`src/rtl/ram_16x8.sv`:
```
// ram_16x8 -- main memory for the 8-bit CPU.
// 16 x 8 word store. It is loaded from the bus and drives the selected word
// onto the bus. In manual mode it is programmed from the front-panel switches
// through a synchronised, debounced write button. After every reset it zeroes
// all locations (busy=1) before it accepts any access.
//
// Ports:
//   clk, rst          clock; asynchronous active-high reset
//   address           word select (from MAR)
//   read_from_bus     store bus_in into mem[address] at the next edge
//   write_to_bus      drive mem[address] onto the bus
//   bus_in            bus value
//   bus_out           mem[address] when bus_drive is high, else 0
//   bus_drive         bus output enable
//   manual_mode       front-panel programming mode
//   manual_write      raw, asynchronous write button
//   manual_data       data switches
//   data_out          mem[address] for the LEDs (0 while busy)
//   busy              self-clear in progress
module ram_16x8 #(
  parameter int WIDTH           = 8,
  parameter int ADDR_BITS       = 4,
  parameter int DEBOUNCE_CYCLES = 4
) (
  input  logic                 clk,
  input  logic                 rst,
  input  logic [ADDR_BITS-1:0] address,
  input  logic                 read_from_bus,
  input  logic                 write_to_bus,
  input  logic [WIDTH-1:0]     bus_in,
  output logic [WIDTH-1:0]     bus_out,
  output logic                 bus_drive,
  input  logic                 manual_mode,
  input  logic                 manual_write,
  input  logic [WIDTH-1:0]     manual_data,
  output logic [WIDTH-1:0]     data_out,
  output logic                 busy
);

  localparam int DEPTH = 2 ** ADDR_BITS;
  localparam int CW    = $clog2(DEBOUNCE_CYCLES + 1);
  localparam logic [CW-1:0]        CNT_MAX  = CW'(DEBOUNCE_CYCLES);
  localparam logic [CW-1:0]        CNT_FIRE = CW'(DEBOUNCE_CYCLES - 1);
  localparam logic [ADDR_BITS-1:0] PTR_LAST = ADDR_BITS'(DEPTH - 1);

  typedef enum logic {CLEAR, IDLE} state_t;

  state_t               state, state_nxt;
  logic [ADDR_BITS-1:0] ptr;
  logic [WIDTH-1:0]     mem [DEPTH];
  logic                 s1, s2;
  logic [CW-1:0]        cnt;
  logic                 man_fire, bus_we, man_we;
  logic [WIDTH-1:0]     rd_word;

  // ---- self-clear FSM ----
  always_ff @(posedge clk or posedge rst)
    if (rst) state <= CLEAR;
    else     state <= state_nxt;

  always_comb begin
    state_nxt = state;
    case (state)
      CLEAR:   if (ptr == PTR_LAST) state_nxt = IDLE;
      IDLE:    state_nxt = IDLE;
      default: state_nxt = CLEAR;
    endcase
  end

  always_ff @(posedge clk or posedge rst)
    if (rst)                ptr <= '0;
    else if (state == CLEAR) ptr <= ptr + 1'b1;

  assign busy = (state == CLEAR);

  // ---- manual button: 2-flop synchroniser + saturating debounce counter ----
  // The counter keeps running regardless of mode/busy so that a press that
  // completes while writes are disallowed is consumed rather than deferred.
  always_ff @(posedge clk or posedge rst)
    if (rst) begin
      s1  <= 1'b0;
      s2  <= 1'b0;
      cnt <= '0;
    end else begin
      s1 <= manual_write;
      s2 <= s1;
      if (!s2)                cnt <= '0;
      else if (cnt != CNT_MAX) cnt <= cnt + 1'b1;
    end

  // Single-cycle strobe on the D-1 -> D transition; saturation stops repeats.
  assign man_fire = s2 && (cnt == CNT_FIRE);

  assign bus_we = read_from_bus && !manual_mode && !busy;
  assign man_we = man_fire && manual_mode && !busy;

  // ---- storage (no reset; zeroed by the CLEAR sweep) ----
  always_ff @(posedge clk)
    if (busy)        mem[ptr]     <= '0;
    else if (bus_we) mem[address] <= bus_in;
    else if (man_we) mem[address] <= manual_data;

  // ---- read side: combinational, returns the pre-edge word ----
  assign rd_word   = mem[address];
  assign bus_drive = write_to_bus && !manual_mode && !busy;
  assign bus_out   = bus_drive ? rd_word : '0;
  assign data_out  = busy ? '0 : rd_word;

endmodule

```
`config.mk`:
```
export PLATFORM = asap7
export DESIGN_NAME = ram_16x8
export DESIGN_NICKNAME = d
export VERILOG_FILES = /design/src/rtl/ram_16x8.sv
export SDC_FILE = /design/constraint.sdc
export NUM_CORES = 1
export LEC_CHECK = 0
export BUFFER_PORTS_ARGS = -buffer_cell BUFx2_ASAP7_75t_R
export CORE_MARGIN = 0.5
export CORE_UTILIZATION = 60
export CORNER = BC
export CTS_BUF_LIST = BUFx16f_ASAP7_75t_R
export DETAILED_ROUTE_END_ITERATION = 6
export GPL_TIMING_DRIVEN = 0
export MAX_ROUTING_LAYER = M5
export PLACE_DENSITY = 0.82
export SYNTH_ARGS = -nofsm -noshare
export SYNTH_HDL_FRONTEND = slang
export SYNTH_SLANG_ARGS = --single-unit
```
`constraint.sdc`:
```
# times in ps, capacitances in fF
create_clock -name clk -period 560 [get_ports clk]
set_input_delay 56 -clock clk [delete_from_list [all_inputs] [get_ports clk]]
set_output_delay 56 -clock clk [all_outputs]
set_load 2 [all_outputs]
```
`asap7_excerpts/config.mk`:
```
# Some lines of asap7/config.mk
# A value set with ?= is a default, which the design's own settings replace.
export DONT_USE_CELLS          = *x1p*_ASAP7* *xp*_ASAP7*
export DONT_USE_CELLS          += SDF* ICG*
export MIN_ROUTING_LAYER       ?= M2
export MIN_CLK_ROUTING_LAYER   ?= M4
export MAX_ROUTING_LAYER       ?= M7
```
`asap7_excerpts/tech.lef`:
```
# Some lines of asap7/lef/asap7_tech_1x_201209.lef
LAYER M1
  TYPE ROUTING ;
  DIRECTION VERTICAL ;
  PITCH 0.036 ;
  WIDTH 0.018 ;
END M1
LAYER M2
  TYPE ROUTING ;
  DIRECTION HORIZONTAL ;
  WIDTH 0.018 ;
  PITCH 0.045 0.036 ;
END M2
LAYER M3
  TYPE ROUTING ;
  DIRECTION VERTICAL ;
  PITCH 0.036 ;
  WIDTH 0.018 ;
END M3
LAYER M4
  TYPE ROUTING ;
  DIRECTION HORIZONTAL ;
  PITCH 0.048 ;
  WIDTH 0.024 ;
END M4
LAYER M5
  TYPE ROUTING ;
  DIRECTION VERTICAL ;
  PITCH 0.048 ;
  WIDTH 0.024 ;
END M5
LAYER M6
  TYPE ROUTING ;
  DIRECTION HORIZONTAL ;
  PITCH 0.064 ;
  WIDTH 0.032 ;
END M6
LAYER M7
  TYPE ROUTING ;
  DIRECTION VERTICAL ;
  PITCH 0.064 ;
  WIDTH 0.032 ;
  TYPE ROUTING ;
  DIRECTION VERTICAL ;
END M7
# Some lines of asap7/lef/asap7sc7p5t_28_R_1x_220121a.lef
SITE asap7sc7p5t
  CLASS CORE ;
  SIZE 0.054 BY 0.270 ;
END asap7sc7p5t
```
`asap7_excerpts/setRC.tcl`:
```
# Some lines of asap7/setRC.tcl
# Resistance in kohm and capacitance in fF, per um of wire. Final timing uses extracted values instead.
set_layer_rc -layer M2 -resistance 4.62311E-02 -capacitance 1.84542E-01
set_layer_rc -layer M3 -resistance 3.63251E-02 -capacitance 1.53955E-01
set_layer_rc -layer M4 -resistance 2.03083E-02 -capacitance 1.89434E-01
set_layer_rc -layer M5 -resistance 1.93005E-02 -capacitance 1.71593E-01
set_layer_rc -layer M6 -resistance 1.18619E-02 -capacitance 1.76146E-01
set_layer_rc -layer M7 -resistance 1.25311E-02 -capacitance 1.47030E-01
set_wire_rc -signal -resistance 3.23151E-02 -capacitance 1.73323E-01
set_wire_rc -clock -resistance 5.13971E-02 -capacitance 1.44549E-01
```
`asap7_excerpts/cells.lib`:
```
/* Parts of the Liberty data used for synthesis and timing (excerpt, values as in the source). It
   holds, for a selection of cell families, the type with the most total area after synthesis of run
   1. Some cells of the worst setup path after layout of run 1 are included. Delay tables are given
   for some arcs of that path. Units and nominal conditions, the same in each file, are given once.
   Everything else is left out. */
/* asap7/lib/NLDM/asap7sc7p5t_AO_RVT_FF_nldm_211120.lib.gz */
library (asap7sc7p5t_AO_RVT_FF_nldm_211120) {
  delay_model : table_lookup;
  capacitive_load_unit (1,ff);
  leakage_power_unit : "1pW";
  time_unit : "1ps";
  voltage_unit : "1V";
  input_threshold_pct_fall : 50;
  input_threshold_pct_rise : 50;
  nom_temperature : 0;
  nom_voltage : 0.77;
  output_threshold_pct_fall : 50;
  output_threshold_pct_rise : 50;
  slew_lower_threshold_pct_fall : 10;
  slew_lower_threshold_pct_rise : 10;
  slew_upper_threshold_pct_fall : 90;
  slew_upper_threshold_pct_rise : 90;
  operating_conditions (PVT_0P77V_0C) {
    process : 1;
    temperature : 0;
    voltage : 0.77;
  }
  cell (AO211x2_ASAP7_75t_R) {
    area : 0.23328;
    leakage_power () {
      value : 124.736;
    }
    pin (Y) {
      direction : output;
      function : "(A1 * A2) + (B) + (C)";
    }
    pin (A1) {
      direction : input;
      capacitance : 0.99904;
      rise_capacitance : 0.983469;
      fall_capacitance : 0.99904;
    }
    pin (A2) {
      direction : input;
      capacitance : 0.946684;
      rise_capacitance : 0.937693;
      fall_capacitance : 0.946684;
    }
    pin (B) {
      direction : input;
      capacitance : 0.903784;
      rise_capacitance : 0.888468;
      fall_capacitance : 0.903784;
    }
    pin (C) {
      direction : input;
      capacitance : 0.944065;
      rise_capacitance : 0.944065;
      fall_capacitance : 0.942056;
    }
  }
}
/* asap7/lib/NLDM/asap7sc7p5t_INVBUF_RVT_FF_nldm_220122.lib.gz */
library (asap7sc7p5t_INVBUF_RVT_FF_nldm_211120) {
  lu_table_template (delay_template_7x7_x1) {
    variable_1 : input_net_transition;
    variable_2 : total_output_net_capacitance;
  }
  cell (BUFx2_ASAP7_75t_R) {
    area : 0.0729;
    leakage_power () {
      value : 86.9786;
    }
    pin (Y) {
      direction : output;
      function : "A";
      timing () {
        related_pin : "A";
        timing_sense : positive_unate;
        timing_type : combinational;
        cell_fall (delay_template_7x7_x1) {
          index_1 ("5, 10, 20, 40, 80, 160, 320");
          index_2 ("1.44, 2.88, 5.76, 11.52, 23.04, 46.08, 92.16");
          values ( \
            "13.3951, 15.6055, 19.421, 26.363, 39.8217, 66.6058, 120.096", \
            "15.033, 17.2451, 21.0313, 27.9712, 41.4448, 68.2199, 121.71", \
            "18.1586, 20.3794, 24.1683, 31.066, 44.5322, 71.325, 124.821", \
            "22.9131, 25.2633, 29.1814, 36.1697, 49.6531, 76.4239, 129.922", \
            "29.5341, 32.0679, 36.0939, 43.2757, 56.7233, 83.4518, 136.725", \
            "38.7051, 41.5085, 45.8997, 53.2235, 66.7106, 93.3994, 146.873", \
            "51.8613, 55.0698, 59.9474, 67.7138, 81.4166, 108.192, 161.789" \
          );
        }
      }
    }
    pin (A) {
      direction : input;
      capacitance : 0.577042;
      rise_capacitance : 0.577042;
      fall_capacitance : 0.576706;
    }
  }
}
/* asap7/lib/NLDM/asap7sc7p5t_OA_RVT_FF_nldm_211120.lib.gz */
library (asap7sc7p5t_OA_RVT_FF_nldm_211120) {
  lu_table_template (delay_template_7x7_x1) {
    variable_1 : input_net_transition;
    variable_2 : total_output_net_capacitance;
  }
  cell (OA21x2_ASAP7_75t_R) {
    area : 0.10206;
    leakage_power () {
      value : 118.393;
    }
    pin (Y) {
      direction : output;
      function : "(A1 * B) + (A2 * B)";
    }
    pin (A1) {
      direction : input;
      capacitance : 0.618357;
      rise_capacitance : 0.61012;
      fall_capacitance : 0.618357;
    }
    pin (A2) {
      direction : input;
      capacitance : 0.64849;
      rise_capacitance : 0.64849;
      fall_capacitance : 0.648421;
    }
    pin (B) {
      direction : input;
      capacitance : 0.636321;
      rise_capacitance : 0.636321;
      fall_capacitance : 0.629252;
    }
  }
  cell (OAI21x1_ASAP7_75t_R) {
    area : 0.11664;
    pin (Y) {
      direction : output;
      function : "(!A1 * !A2) + (!B)";
      timing () {
        related_pin : "A2";
        timing_sense : negative_unate;
        timing_type : combinational;
        cell_rise (delay_template_7x7_x1) {
          index_1 ("5, 10, 20, 40, 80, 160, 320");
          index_2 ("0.72, 1.44, 2.88, 5.76, 11.52, 23.04, 46.08");
          values ( \
            "7.62249, 9.5004, 13.1941, 20.5259, 35.1274, 64.3086, 122.646", \
            "8.79694, 10.7015, 14.4116, 21.754, 36.3768, 65.5727, 123.861", \
            "10.6223, 12.7978, 16.8088, 24.1873, 38.8103, 68.0325, 126.366", \
            "13.2696, 15.9262, 20.5735, 28.794, 43.4584, 72.717, 131.206", \
            "17.2274, 20.5181, 26.2519, 36.0986, 52.9224, 82.4706, 140.835", \
            "23.354, 27.4966, 34.5892, 46.7621, 66.4664, 100.974, 160.968", \
            "32.9131, 38.2257, 47.4283, 62.7154, 87.3468, 128.026, 197.173" \
          );
        }
      }
    }
    pin (A1) {
      direction : input;
      capacitance : 1.23921;
      rise_capacitance : 1.23921;
      fall_capacitance : 1.22492;
    }
    pin (A2) {
      direction : input;
      capacitance : 1.07892;
      rise_capacitance : 1.07761;
      fall_capacitance : 1.07892;
    }
    pin (B) {
      direction : input;
      capacitance : 1.37889;
      rise_capacitance : 1.37827;
      fall_capacitance : 1.37889;
    }
  }
}
/* asap7/lib/NLDM/asap7sc7p5t_SIMPLE_RVT_FF_nldm_211120.lib.gz */
library (asap7sc7p5t_SIMPLE_RVT_FF_nldm_250407) {
  lu_table_template (delay_template_7x7) {
    variable_1 : input_net_transition;
    variable_2 : total_output_net_capacitance;
  }
  cell (AND2x2_ASAP7_75t_R) {
    area : 0.08748;
    pin (Y) {
      direction : output;
      function : "(A * B)";
      timing () {
        related_pin : "A";
        timing_sense : positive_unate;
        timing_type : combinational;
        cell_fall (delay_template_7x7) {
          index_1 ("5, 10, 20, 40, 80, 160, 320");
          index_2 ("1.44, 2.88, 5.76, 11.52, 23.04, 46.08, 92.16");
          values ( \
            "14.7889, 17.0451, 20.8803, 27.86, 41.3652, 68.1907, 121.715", \
            "16.4898, 18.7461, 22.5859, 29.5735, 43.0813, 69.8785, 123.438", \
            "19.8157, 22.0731, 25.917, 32.9184, 46.4411, 73.2667, 126.787", \
            "25.0816, 27.4386, 31.3662, 38.4146, 51.9648, 78.7589, 132.277", \
            "32.54, 35.0937, 39.1746, 46.3279, 59.9448, 86.7175, 140.217", \
            "43.3031, 46.1448, 50.5439, 57.8752, 71.442, 98.2539, 151.8", \
            "59.4116, 62.6412, 67.507, 75.2738, 89.032, 115.719, 169.205" \
          );
        }
      }
    }
    pin (A) {
      direction : input;
      capacitance : 0.565527;
      rise_capacitance : 0.565527;
      fall_capacitance : 0.554236;
    }
    pin (B) {
      direction : input;
      capacitance : 0.577011;
      rise_capacitance : 0.576139;
      fall_capacitance : 0.577011;
    }
  }
  cell (NAND2x1_ASAP7_75t_R) {
    area : 0.08748;
    cell_leakage_power : 73.0228;
    leakage_power () {
      value : 73.0228;
    }
    pin (Y) {
      direction : output;
      function : "(!A) + (!B)";
    }
    pin (A) {
      direction : input;
      capacitance : 1.07898;
      rise_capacitance : 1.07898;
      fall_capacitance : 1.04531;
    }
    pin (B) {
      direction : input;
      capacitance : 1.08055;
      rise_capacitance : 1.07894;
      fall_capacitance : 1.08055;
    }
  }
}
/* asap7/lib/NLDM/asap7sc7p5t_SEQ_RVT_FF_nldm_220123.lib */
library (asap7sc7p5t_SEQ_RVT_FF_nldm_220123) {
  cell (DFFHQNx1_ASAP7_75t_R) {
    area : 0.2916;
    leakage_power () {
      value : 150.698;
    }
    pin (QN) {
      direction : output;
      function : "IQN";
    }
    pin (CLK) {
      direction : input;
      capacitance : 0.52201;
      rise_capacitance : 0.517449;
      fall_capacitance : 0.52201;
    }
    pin (D) {
      direction : input;
      capacitance : 0.62135;
      rise_capacitance : 0.62135;
      fall_capacitance : 0.619256;
    }
    ff (IQN,IQNN) {
      clocked_on : "CLK";
      next_state : "!D";
    }
  }
}
```
; ---- Yosys cells after proc, flatten, opt, wreduce, memory -nomap -nowiden
; Memory sizes are Yosys's and may differ from the RTL's.
; Cells that the tools add are included.
[classes]
add_sub_neg = 2
n_bitwise = 2
muxes = 18
n_eq_ne = 4
n_reduce_logical = 9
[ops]
columns = op, count
row1 = 8-bit two-way mux, 4
row2 = 1-bit two-way mux, 10
row3 = 8-bit OR reduction, 1
row4 = 1-bit logical AND, 7
row5 = 3-bit two-way mux, 2
row6 = 4-bit by 1-bit adder with 4-bit output (second input constant), 1
row7 = 4-bit equality test (second input constant), 1
row8 = 4-bit two-way mux, 1
row9 = 3-bit by 1-bit adder with 3-bit output (second input constant), 1
row10 = 3-bit by 2-bit equality test with 1-bit output (second input constant), 1
row11 = 3-bit != test (second input constant), 1
row12 = 2-bit by 1-bit != test with 1-bit output (second input constant), 1
row13 = 1-bit case mux with 2 select lines, 1
row14 = 1-bit logical NOT, 1
row15 = 1-bit NOT, 1
row16 = 1-bit bitwise OR, 1
[word_totals]
inputBits = 26
ff_bits = 10
ram_bits = 128
mem_count = 1
[memory_table]
columns = memory, depth, width, read_ports, rd_ports_with_merged_regs, wr, line_no
row1 = mem, 16, 8, 1, 0, 1, 50  ; logic [WIDTH-1:0] mem [DEPTH];

; ---- Logic depth before layout (Yosys ltp)
; Gate-level depths: netlist of run 1.
[logic_depth]
word_depth = 11
ltp_mapped = 9

; ---- Worst setup path after synthesis of run 1
; OpenSTA, ideal clock, no wires.
[synth_path]
path_kind = input-to-output
startpoint = input address[0]
endpoint = output bus_out[1]
t_required_ps = 504.0
arrival_ps = 208.3
slack_ps = 295.7
path_stages = 7
n_path_buf = 3
cell_sequence = BUFx2 > BUFx2 > BUFx2 > NAND2x1 > OA211x2 > OA21x2 > OA211x2
[synth_between]
elab_chain_cells = 2
[synth_lines]
columns = item, line_no
row1 = from (decl), 27  ; input logic [ADDR_BITS-1:0] address,
row2 = memory read 16 x 8 bit, -
row3 = 8-bit two-way mux, 106  ; assign bus_out = bus_drive ? rd_word : '0;
row4 = to (decl), 31  ; output logic [WIDTH-1:0] bus_out,
; No other way between the ends.

; ---- Worst setup path after layout of run 1
[layout_path]
startpoint = input address[0]
endpoint = output data_out[2]
[layout_between]
elab_chain_cells = 2
[layout_lines]
columns = item, line_no
row1 = memory read 16 x 8 bit, -
row2 = 8-bit two-way mux, 107  ; assign data_out = busy ? '0 : rd_word;
row3 = to (decl), 36  ; output logic [WIDTH-1:0] data_out,
; No other way between the ends.

; ---- Use of the excerpt's cells after synthesis of run 1
[synth_cell_usage]
columns = cell_type, count, area_um2
row1 = DFFHQNx1, 128, 37.325
row2 = NAND2x1, 181, 15.834
row3 = OA21x2, 141, 14.390
row4 = AO211x2, 12, 2.799
row5 = BUFx2, 38, 2.770
row6 = AND2x2, 20, 1.750
row7 = OAI21x1, 13, 1.516
row8 = other types (28), 251, 26.448
row9 = total, 784, 102.833

; ---- Cell delays on the worst setup path of the routed design of run 1
; Loads are pin plus wire capacitance. Wire resistance can move a delay away from a plain table lookup.
[layout_launch]
path_kind = input-to-output
port_arrival_ps = 56.0
[layout_path_arcs]
columns = cell_type, pins, edge_in_out, input_wire_delay_ps, input_slew_ps, load_fF, arc_delay_ps, out_arrival_ps
row1 = BUFx2, A->Y, fall->fall, 0.1, 0.2, 1.92, 12.4, 68.5
row2 = BUFx2, A->Y, fall->fall, 0.4, 8.5, 8.68, 22.8, 91.7
row3 = BUFx2, A->Y, fall->fall, 2.9, 28.1, 11.33, 31.7, 126.3
row4 = BUFx2, A->Y, fall->fall, 1.5, 34.1, 9.27, 31.4, 159.2
row5 = AND2x2, A->Y, fall->fall, 1.1, 28.2, 0.81, 21.0, 181.3
row6 = AO21x1, B->Y, fall->fall, 0.1, 6.3, 1.92, 18.5, 199.9
row7 = OAI21x1, A2->Y, fall->rise, 0.4, 13.9, 1.06, 10.4, 210.8
row8 = OA21x2, B->Y, rise->rise, 0.1, 17.5, 2.11, 19.5, 230.4
row9 = OA211x2, A2->Y, rise->rise, 0.4, 11.0, 0.78, 19.1, 249.9
row10 = BUFx2, A->Y, rise->rise, 0.1, 8.8, 2.13, 15.0, 265.0
[layout_path_end]
arrival_ps = 265.2
t_required_ps = 504.0
slack_ps = 238.8

==> key figures, run 1 <==
Outcome
  – Result of the run: finished clean

CTS
  – TritonCTS Buffers: 17
  – Clock transition at the register clock pins on the worst setup and hold paths after CTS: 11 ps
  – Total of hold buffers inserted after clock tree synthesis: 0
  – Total setup buffers inserted after CTS: 0
  – Clock sink count: 138
  – H-tree depth: 4
  – Clock tree from TritonCTS: built
  – Clock latency of the later-clocked register in the worst-skew pair: 50 ps
  – Longest Clk Path Bufs: 2
  – Cell chosen for the clock root: BUFx16f
  – Number of gates given a new drive strength after cts: 0

Worst setup path
  – Element type at the critical path end: output port
  – Critical path required time: 504 ps
  – Arr. time, crit path: 265 ps
  – Sort of element at the start of the critical path: input port
  – CP max FO: 10
  – Critical path type: input port to output port
  – Reg2Reg Setup Slack: 300 ps

Die
  – Initial standard-cell utilization of the core: 61.0%
  – Number of top-level pins: 44
  – Floorplan die height: 14.1 um
  – Core Region: 169 um2
  – Cell row count: 48
  – Horizontal die dimension: 14.1 um
  – Die footprint: 199 um2

Timing
  – Final-layout worst hold slack: 4.63 ps
  – Max Clock Skew: 8.73 ps
  – Tightest Pin Transition: 70.2 ps
  – Setup violators final: 0
  – Tightest slew margin relative to the limit: 78.1%
  – Number of hold violations in the final report: 0
  – Post-layout min period: 321 ps
  – RSZ-0062 raised after global routing: false
  – Fin. max-slew vios: 0
  – Highest attainable clock frequency: 3.11 GHz
  – Final setup slack of the worst path: 239 ps
  – Sum of negative setup slack: 0 ps
  – Final worst-path cycle share: 57.4%

Global routing
  – Via count of the first global-routing pass: 6,872
  – Wire length of the first global-routing pass: 3710 um
  – All-layer global routing usage: 20.1%
  – Grt ovf: 0
  – Largest net degree at the start of global routing: 17

Placed design
  – DPL Wire Length: 1750 um
  – Number of port buffers: 43
  – Final weighted congestion of routability-driven global placement: 0.655
  – Worst-case setup slack after placement: 243 ps
  – Cell area after placement: 109 um2

Power and ir drop
  – Relative contribution of the clock network to total power: 39.6%
  – Comb power frac: 19.7%
  – Leakage power: 76.9 nW
  – Final Power: 1.28 mW
  – NetSw: 353 uW
  – Maximum resistive drop on vdd: 3780 uV
  – Power density relative to cell area: 11,000 nW/um2
  – Internal Pwr Total: 932 uW
  – Fraction of power spent switching nets: 27.5%
  – Sequential group share of total power: 40.7%

Cells and area
  – Filler cell count: 847
  – Area used by multi-input combinational logic: 53.3 um2
  – Layout area overhead: 13.7%
  – Share of layout cells above drive strength 1: 44.8%
  – Nets@finish: 881
  – Register area: 41.1 um2
  – Final std cell area, no fill: 117 um2
  – Antenna fix cells: 0

Detailed routing
  – Starting DRC count in detailed routing: 212
  – Amount of wire on M3 after detailed routing: 1170 um
  – Vias per std cell: 7.80
  – Post-DRT Antenna Nets: 0
  – Sum of routed wire segments on M2: 877 um
  – Total wire length after detailed routing: 2420 um
  – Wire length on M4: 317 um
  – Pre-Repair DR Iteration Count: 4
  – Via count: 7,515
  – Remaining DRCs: 0
  – Wirelength per Cell: 2.51 um
  – Top layer in use: M5

Job
  – Max-capacitance violation count: 0

Worst hold path
  – HP Class: input port to flip-flop

Synth
  – Simple-gate area share of the yosys netlist: 21.0%
  – Cell type with the largest total area after synthesis: DFFHQNx1
  – Adder-cell share of the synthesized area: 0%
  – Top flip-flop cell by instance count after synthesis: DFFHQNx1
  – Cell types with the largest area share after synthesis: DFFHQNx1, NAND2x1, OA21x2, OA211x2, DFFASRHQNx1
  – Post-synthesis async set-or-reset flop share: 7.25%
  – Post-Synthesis Mean Instance Area: 0.131 um2
  – Sequential-to-total area share from yosys stat: 40.0%
  – Dominant combinational cell family by area after synthesis: compound AO/OA/AOI/OAI gates
  – Leading cell types by count after synthesis: NAND2x1, OA21x2, DFFHQNx1, OA211x2, INVx1
  – Share of the synthesized area in compound gates (AO/OA/AOI/OAI): 30.0%
  – Cell count after synthesis: 784
  – Post-synthesis xor/xnor area fraction: 0.780%
  – YS warnings: 1
  – Top-area cell type share of the netlist area: 36.3%
  – Leading cell type by number of instances after synthesis: NAND2x1
  – Netlist area before placement: 103 um2
  – Number of distinct library cells after synthesis: 35
  – Number of register bits inferred by synthesis: 138
-- stage by stage --
step,util (%),std cells
finish,69.3,964
global route,69.3,964
CTS,69.3,964
detailed placement,64.7,932
global placement,64.7,932
floorplan,-,793
-- path summary, 6_finish.rpt --
| path | depth (start not counted) | end | from |
|---|---|---|---|
| max | 10 | data_out[2] | address[0] |
| min | 1 | s1 | manual_write |
| max reg2reg | 8 | mem[6][5] | state |
| min reg2reg | 1 | s2 | s1 |
| max in group asynchronous | 2 | ptr[1] | rst |
| min in group asynchronous | 2 | cnt[2] | rst |
-- power groups by stage --
stage          sequential (mW)  clock, mW  combinational [mW]
6_report                 0.522      0.509               0.253
5_1_grt                  0.525      0.524               0.262
4_1_cts                  0.522      0.509               0.251
3_5_place_dp             0.531          0               0.249
3_3_place_gp             0.530          0               0.245
2_1_floorplan            0.525          0               0.218
-- registers in the layout, indices dropped and copies added (netlist names) --
name	flops
cnt	3
mem	128
ptr	4
s1	1
s2	1
state	1
-- worst max-delay path, stage by stage --
cell and delay (ps):
BUFx2 12, BUFx2 23, BUFx2 32, BUFx2 31, AND2x2 21, AO21x1 19, OAI21x1 10, OA21x2 20
OA211x2 19, BUFx2 15
-- cells by family (layout without fill, tap and decap cells) --
group,after synthesis,in the layout
AND/OR/NAND/NOR,243,243
flip-flops,138,138
buffers and inverters,123,198
AO/OA/AOI/OAI,274,274
other,1,10
XOR/XNOR,5,5
-- metal layers --
| metal | vias up | track usage [%] |
|---|---|---|
| M7 | - | - |
| M6 | 0 | - |
| M5 | 0 | 3.40 |
| M4 | 66 | 4.35 |
| M3 | 564 | 30.4 |
| M2 | 4088 | 37.2 |
| M1 | 2797 | - |
-- placed cells by master (no fill, tap or decap), types with 2 or more instances in the layout --
master / instances
XNOR2x2: 4
INVx6: 4
INVx5: 2
OAI21x1: 13
BUFx3: 5
OA211x2: 64
TIEHIx1: 10
INVx1: 64
BUFx6f: 16
DFFHQNx1: 128
OA33x2: 2
AND3x1: 2
OA21x2: 141
AO32x1: 10
DFFASRHQNx1: 10
NAND2x1: 181
AND2x2: 20
BUFx16f: 18
OR3x1: 24
AO211x2: 12
CKINVDCx5p33: 2
NOR2x1: 4
OA22x2: 2
OR4x2: 3
OR2x2: 2
BUFx2: 81
INVx3: 3
AO21x1: 23
AOI21x1: 5
-- cell type report --
cell class / instances / area share (%)
Buffer: 60 / 4.84
Tie cell: 10 / 0.374
Multi-Input combinational cell: 522 / 45.6
Clock inverter: 14 / 1.70
Tap cell: 96 / 2.39
Timing Repair Buffer: 43 / 2.68
Clock buffer: 18 / 4.94
Sequential cell: 138 / 35.2
Inverter: 63 / 2.36
No activity file was read; power rests on OpenSTA's default activity.
==> inputs of run 2 (changes only) <==
--- a/config.mk
+++ b/config.mk
@@ -7,13 +7,13 @@
 export LEC_CHECK = 0
 export BUFFER_PORTS_ARGS = -buffer_cell BUFx2_ASAP7_75t_R
 export CORE_MARGIN = 0.5
-export CORE_UTILIZATION = 60
+export CORE_UTILIZATION = 55
 export CORNER = BC
 export CTS_BUF_LIST = BUFx16f_ASAP7_75t_R
 export DETAILED_ROUTE_END_ITERATION = 6
 export GPL_TIMING_DRIVEN = 0
 export MAX_ROUTING_LAYER = M5
-export PLACE_DENSITY = 0.82
+export PLACE_DENSITY = 0.79
 export SYNTH_ARGS = -nofsm -noshare
 export SYNTH_HDL_FRONTEND = slang
 export SYNTH_SLANG_ARGS = --single-unit
==> constraint.sdc (replaced) <==
# times in ps, capacitances in fF
create_clock -name clk -period 265 [get_ports clk]
set_input_delay 26.5 -clock clk [delete_from_list [all_inputs] [get_ports clk]]
set_output_delay 26.5 -clock clk [all_outputs]
set_load 2 [all_outputs]
==> run 2 against run 1 <==
Largest power group is now the clock network. Non-clock buffer count increased by 4. Critical path depth decreased by 2. Routed wire length decreased by 2.6%. Critical endpoint is now mem[15][6]. Sequential share of layout area decreased by 0.20 points. Clock power increased by 120%. Sequential cell count unchanged. Via count decreased by 1.1%. Combinational power increased by 110%. Register-to-register slack got worse by 290 ps.
==> key figures, run 2 (synthesis results as in run 1) <==
Power and ir drop
  – Comb power frac: 19.2% (-0.5 points)
  – Power density relative to cell area: 23,600 nW/um2 (+110%)
  – Maximum resistive drop on vdd: 9540 uV (+150%)
  – Leakage power: 77.6 nW (+0.94%)
  – Internal Pwr Total: 2.03 mW (+120%)
  – Fraction of power spent switching nets: 26.6% (-0.82 points)
  – Relative contribution of the clock network to total power: 41.0% (+1.4 points)
  – NetSw: 738 uW (+110%)
  – Sequential group share of total power: 39.8% (-0.9 points)
  – Final Power: 2.77 mW (+120%)

Worst setup path
  – Arr. time, crit path: 294 ps (+29 ps)
  – Worst r2r path cells: 8 (unchanged)
  – CP max FO: 10 (unchanged)
  – Critical path startpoint: state
  – R2r endpoint: mem[15][6]
  – Endpoint of the most critical setup path: mem[15][6]
  – Critical path type: flip-flop to flip-flop
  – Reg-to-Reg Start: state
  – Critical path required time: 301 ps (-203 ps)
  – Element type at the critical path end: flip-flop
  – Sort of element at the start of the critical path: flip-flop
  – Reg2Reg Setup Slack: 7 ps (-292 ps)

Timing
  – Fin. max-slew vios: 0 (unchanged)
  – Number of hold violations in the final report: 0 (unchanged)
  – Setup violators final: 0 (unchanged)
  – Final worst-path cycle share: 97.2%
  – Highest attainable clock frequency: 3.88 GHz
  – Max Clock Skew: 6.74 ps (-2.00 ps)
  – Tightest Pin Transition: 71.6 ps (+1.44 ps)
  – Post-layout min period: 258 ps
  – Tightest slew margin relative to the limit: 77.6% (-0.45 points)
  – RSZ-0062 raised after global routing: false
  – Sum of negative setup slack: 0 ps (unchanged)

CTS
  – TritonCTS Buffers: 17 (unchanged)
  – H-tree depth: 4 (unchanged)
  – Clock tree from TritonCTS: built
  – Clock sink count: 138 (unchanged)
  – Clock latency of the later-clocked register in the worst-skew pair: 49 ps (about the same)
  – Cell chosen for the clock root: BUFx16f
  – Clock transition at the register clock pins on the worst setup and hold paths after CTS: 10 ps (about the same)
  – Total setup buffers inserted after CTS: 0 (unchanged)
  – Longest Clk Path Bufs: 2 (unchanged)

Cells and area
  – Antenna fix cells: 0 (unchanged)
  – Layout area overhead: 14.4%
  – Register with the highest flop count: mem
  – Registers with the most flip-flops: mem x128, ptr x4, cnt x3
  – Non-filler instance count after layout: 972 (+0.83%)
  – Flip-flop count of the largest register after layout: 128 (unchanged)
  – Fin util: 64.0% (-5.3 points)
  – Register area: 41.1 um2 (unchanged)
  – Filler cell count: 897 (+5.9%)
  – Commonest cells after routing, fill and taps aside: NAND2x1, OA21x2, DFFHQNx1
  – Share of layout cells above drive strength 1: 45.2% (+0.37 points)
  – Most frequent standard cell in the layout excluding fill and tap cells: NAND2x1
  – Nets@finish: 885 (+0.45%)
  – Final std cell area, no fill: 118 um2 (+0.59%)
  – Area used by multi-input combinational logic: 53.3 um2 (unchanged)

Detailed routing
  – Post-DRT Antenna Nets: 0 (unchanged)
  – Via count: 7,435 (-1.1%)
  – Total wire length after detailed routing: 2360 um (-2.6%)
  – Vias per std cell: 7.65 (-1.9%)
  – Starting DRC count in detailed routing: 146 (-31%)
  – Remaining DRCs: 0 (unchanged)
  – Wirelength per Cell: 2.43 um (-3.4%)
  – Pre-Repair DR Iteration Count: 4 (unchanged)

Outcome
  – Result of the run: finished clean

Placed design
  – # placed instances: 936 (+0.43%)
  – DPL Wire Length: 1700 um (-2.6%)
  – Final weighted congestion of routability-driven global placement: 0.639 (-2.5%)
  – Cell area after placement: 109 um2 (+0.11%)
  – Number of port buffers: 43 (unchanged)

Global routing
  – Grt ovf: 0 (unchanged)
  – Largest net degree at the start of global routing: 17 (unchanged)
  – Via count of the first global-routing pass: 6,735 (-2.0%)
  – All-layer global routing usage: 17.8% (-2.3 points)
  – Wire length of the first global-routing pass: 3580 um (-3.5%)

Job
  – Max-capacitance violation count: 0 (unchanged)

Die
  – Horizontal die dimension: 14.7 um (+4.1%)
  – Core Region: 184 um2 (+8.9%)
  – Floorplan die height: 14.7 um (+4.1%)
  – Number of top-level pins: 44 (unchanged)
  – Cell row count: 50 (+4.2%)
  – Initial standard-cell utilization of the core: 56.0% (-5.0 points)
  – Die footprint: 215 um2 (+8.4%)

Worst hold path
  – HP Class: input port to asynchronous set/reset pin
-- run 2: changes by cell type in the layout (fill, tap and decap cells not counted), sizes merged --
cell / delta
INV: -1
CKINVDC: -1
BUF: +6
-- run 2: how the worst min path moves through the flow --
stage,from,depth (start not counted),to
floorplan,manual_write,0,s1
global placement,manual_write,1,s1
detailed placement,manual_write,1,s1
finish,rst,3,ptr[0]
CTS,rst,3,ptr[0]
global route,rst,3,ptr[0]
-- run 2: critical path: stages, from the launching register on --
cell and delay [ps]:
DFFASRHQNx1 51, BUFx6f 22, NOR2x2 13, AND2x4 23, AOI221x1 39, AO211x2 39
BUFx6f 23, NAND2x1 9, OA21x2 17
-- run 2: routing by layer --
layer | up-vias | global-route usage (%) | routed length (um)
M1 | 2805 | - | -
M2 | 4003 | 33.1 | 867
M3 | 565 | 27.2 | 1150
M4 | 62 | 3.87 | 310
M5 | 0 | 2.52 | 34
M6 | 0 | - | 0
M7 | - | - | 0
-- run 2: metrics by stage --
step	hold slack, ps	setup slack [ps]
2_1_floorplan	16.5	28.8
3_3_place_gp	27.9	7.05
3_5_place_dp	27.8	7.41
4_1_cts	1.98	6.86
5_1_grt	3.57	2.80
6_report	1.99	7.37
-- run 2: power by group through the flow --
| stage | Combinational, mW | Sequential (mW) | Clock [mW] |
|---|---|---|---|
| after floorplan | 0.462 | 1.11 | 0 |
| final | 0.533 | 1.10 | 1.14 |
| after global placement | 0.518 | 1.12 | 0 |
| after detailed placement | 0.525 | 1.12 | 0 |
| after global routing | 0.554 | 1.11 | 1.16 |
| after CTS | 0.530 | 1.10 | 1.13 |
-- run 2: layout make-up --
cell class / instances / share of cell area (%)
Inverter: 63 / 2.34
Buffer: 60 / 4.82
Clock inverter: 12 / 1.36
Timing Repair Buffer: 47 / 2.91
Clock buffer: 20 / 5.46
Tap cell: 100 / 2.48
Multi-Input combinational cell: 522 / 45.3
Sequential cell: 138 / 35.0
Tie cell: 10 / 0.372
-- run 2: timing repair --
action,CTS,global route
endpoints found under the setup margin,0,1
endpoints found under the hold margin,11,0
hold buffers,4,0
resized for setup,0,1
==> inputs of run 3 (changes only) <==
--- a/config.mk
+++ b/config.mk
@@ -7,13 +7,13 @@
 export LEC_CHECK = 0
 export BUFFER_PORTS_ARGS = -buffer_cell BUFx2_ASAP7_75t_R
 export CORE_MARGIN = 0.5
-export CORE_UTILIZATION = 55
+export CORE_UTILIZATION = 60
 export CORNER = BC
 export CTS_BUF_LIST = BUFx16f_ASAP7_75t_R
 export DETAILED_ROUTE_END_ITERATION = 6
 export GPL_TIMING_DRIVEN = 0
 export MAX_ROUTING_LAYER = M5
-export PLACE_DENSITY = 0.79
+export PLACE_DENSITY = 0.82
 export SYNTH_ARGS = -nofsm -noshare
 export SYNTH_HDL_FRONTEND = slang
 export SYNTH_SLANG_ARGS = --single-unit
==> constraint.sdc (replaced) <==
# times in ps, capacitances in fF
create_clock -name clk -period 300 [get_ports clk]
set_input_delay 30 -clock clk [delete_from_list [all_inputs] [get_ports clk]]
set_output_delay 30 -clock clk [all_outputs]
set_load 2 [all_outputs]
==> run 3 against run 2 <==
Via count up 2.5%. Critical path depth up 2. First-iteration DRC count up 53%. Routed wire length increased by 3.0%. Final cell count decreased by 0.41%. Critical endpoint is now bus_out[2]. Global-route usage grew 2.3 points. Register-to-register slack improved by 29 ps. Worst setup slack gained 23 ps. Non-clock buffer count did not move. Clock power fell by 16%. Total power shrank 13%.
==> key figures, run 3 (synthesis results as in run 1) <==
Detailed routing
  – Amount of wire on M3 after detailed routing: 1180 um (+3.0%)
  – Starting DRC count in detailed routing: 223 (+53%)
  – Wirelength per Cell: 2.51 um (+3.4%)
  – Vias per std cell: 7.88 (+3.0%)
  – Top layer in use: M5
  – Via count: 7,624 (+2.5%)
  – Post-DRT Antenna Nets: 0 (unchanged)
  – Sum of routed wire segments on M2: 869 um (+0.23%)
  – Total wire length after detailed routing: 2430 um (+3.0%)
  – Pre-Repair DR Iteration Count: 4 (unchanged)
  – Remaining DRCs: 0 (unchanged)
  – Wire length on M4: 324 um (+4.5%)

CTS
  – TritonCTS Buffers: 17 (unchanged)
  – Clock latency of the later-clocked register in the worst-skew pair: 53 ps (+4 ps)
  – Cell chosen for the clock root: BUFx16f
  – Clock tree from TritonCTS: built
  – H-tree depth: 4 (unchanged)
  – Longest Clk Path Bufs: 2 (unchanged)
  – Total setup buffers inserted after CTS: 0 (unchanged)
  – Clock transition at the register clock pins on the worst setup and hold paths after CTS: 12 ps (about the same)
  – Total of hold buffers inserted after clock tree synthesis: 3 (-1)
  – Number of gates given a new drive strength after cts: 0 (unchanged)
  – Clock sink count: 138 (unchanged)

Cells and area
  – Antenna fix cells: 0 (unchanged)
  – Registers with the most flip-flops: mem x128, ptr x4, cnt x3
  – Most frequent standard cell in the layout excluding fill and tap cells: NAND2x1
  – Nets@finish: 885 (unchanged)
  – Filler cell count: 846 (-5.7%)
  – Final std cell area, no fill: 117 um2 (-0.33%)
  – Commonest cells after routing, fill and taps aside: NAND2x1, OA21x2, DFFHQNx1
  – Register with the highest flop count: mem
  – Layout area overhead: 14.0%
  – Flip-flop count of the largest register after layout: 128 (unchanged)
  – Share of layout cells above drive strength 1: 45.1% (-0.11 points)

Die
  – Cell row count: 48 (-4.0%)
  – Number of top-level pins: 44 (unchanged)
  – Initial standard-cell utilization of the core: 61.0% (+5.0 points)
  – Die footprint: 199 um2 (-7.8%)
  – Core Region: 169 um2 (-8.2%)
  – Floorplan die height: 14.1 um (-4.0%)
  – Horizontal die dimension: 14.1 um (-4.0%)

Placed design
  – Number of port buffers: 43 (unchanged)
  – Final weighted congestion of routability-driven global placement: 0.655 (+2.6%)
  – Cell area after placement: 109 um2 (-0.11%)
  – DPL Wire Length: 1750 um (+2.7%)

Timing
  – Max Clock Skew: 12.8 ps (+6.01 ps)
  – Highest attainable clock frequency: 3.72 GHz
  – Setup violators final: 0 (unchanged)
  – Tightest slew margin relative to the limit: 78.1% (+0.50 points)
  – Final worst-path cycle share: 89.7%
  – Tightest Pin Transition: 70.0 ps (-1.60 ps)
  – RSZ-0062 raised after global routing: false
  – Post-layout min period: 269 ps
  – Fin. max-slew vios: 0 (unchanged)
  – Number of hold violations in the final report: 0 (unchanged)
  – Sum of negative setup slack: 0 ps (unchanged)

Global routing
  – Grt ovf: 0 (unchanged)
  – Wire length of the first global-routing pass: 3710 um (+3.6%)
  – Largest net degree at the start of global routing: 17 (unchanged)
  – All-layer global routing usage: 20.1% (+2.3 points)
  – Via count of the first global-routing pass: 6,889 (+2.3%)

Power and ir drop
  – NetSw: 659 uW (-11%)
  – Maximum resistive drop on vdd: 7090 uV (-26%)
  – Fraction of power spent switching nets: 27.5% (+0.83 points)
  – Power density relative to cell area: 20,500 nW/um2 (-13%)
  – Leakage power: 77.0 nW (-0.71%)
  – Internal Pwr Total: 1.74 mW (-14%)
  – Sequential group share of total power: 40.6% (+0.8 points)
  – Relative contribution of the clock network to total power: 39.7% (-1.3 points)
  – Comb power frac: 19.7% (+0.5 points)

Outcome
  – Result of the run: finished clean

Worst setup path
  – CP max FO: 10 (unchanged)
  – Critical path required time: 270 ps (-31 ps)
  – Element type at the critical path end: output port
  – Sort of element at the start of the critical path: input port
  – Arr. time, crit path: 239 ps (-55 ps)
  – Critical path type: input port to output port

Job
  – Max-capacitance violation count: 0 (unchanged)

Worst hold path
  – HP Class: input port to asynchronous set/reset pin
## run 3: changes by cell type in the layout (fill, tap and decap cells not counted), sizes merged
cell     delta
BUF         -2
CKINVDC     +1
INV         +1
## run 3: area by class of cell
class / instances / area, um2 / area share, %
plain buffers: 60 / 5.66 / 4.83
clock buffers: 18 / 5.77 / 4.93
clock inverters: 14 / 1.98 / 1.69
inverters: 63 / 2.76 / 2.35
multi-input cells: 522 / 53.3 / 45.4
flip-flops and latches: 138 / 41.1 / 35.1
well taps: 96 / 2.80 / 2.39
tie cells: 10 / 0.437 / 0.373
repair buffers: 47 / 3.43 / 2.92
## run 3: worst paths after layout
check / from / to / slack, ps / depth (start not counted)
min reg2reg: s1 / s2 / 32 / 1
min in group clk: manual_write / s1 / 11 / 4
max reg2reg: state / mem[6][5] / 37 / 8
max: address[0] / bus_out[2] / 31 / 10
min: rst / cnt[2] / 0.6 / 3
max in group asynchronous: rst / ptr[1] / 281 / 3
## run 3: critical path, stage by stage
cell and delay, ps:
BUFx2 12, BUFx2 23, BUFx2 32, BUFx2 31, AND2x2 21, AO21x1 18, OAI21x1 10, OA21x2 20
OA211x2 19, BUFx2 15
## run 3: stage by stage
stage          std cells  hold WS (ps)  setup WS, ps  util, %  total power, mW
2_1_floorplan        793          20.0          63.8        -             1.39
3_3_place_gp         932          31.2          35.4     64.7             1.45
3_5_place_dp         932          31.3          35.0     64.7             1.46
4_1_cts              967          2.69          33.9     69.5             2.39
5_1_grt              968          1.92          27.7     69.5             2.45
6_report             968         0.637          30.8     69.5             2.40
## run 3: routing by layer
metal | GRT usage, % | vias up
M6 | - | 0
M3 | 30.4 | 586
M1 | - | 2805
M2 | 37.2 | 4167
M4 | 4.35 | 66
M5 | 3.40 | 0
M7 | - | -
## run 3: power groups by stage
| stage | Combinational [mW] | Sequential [mW] | Clock, mW |
|---|---|---|---|
| floorplan | 0.408 | 0.980 | 0 |
| global placement | 0.458 | 0.989 | 0 |
| detailed placement | 0.465 | 0.990 | 0 |
| CTS | 0.469 | 0.975 | 0.950 |
| global route | 0.491 | 0.980 | 0.978 |
| finish | 0.473 | 0.975 | 0.952 |
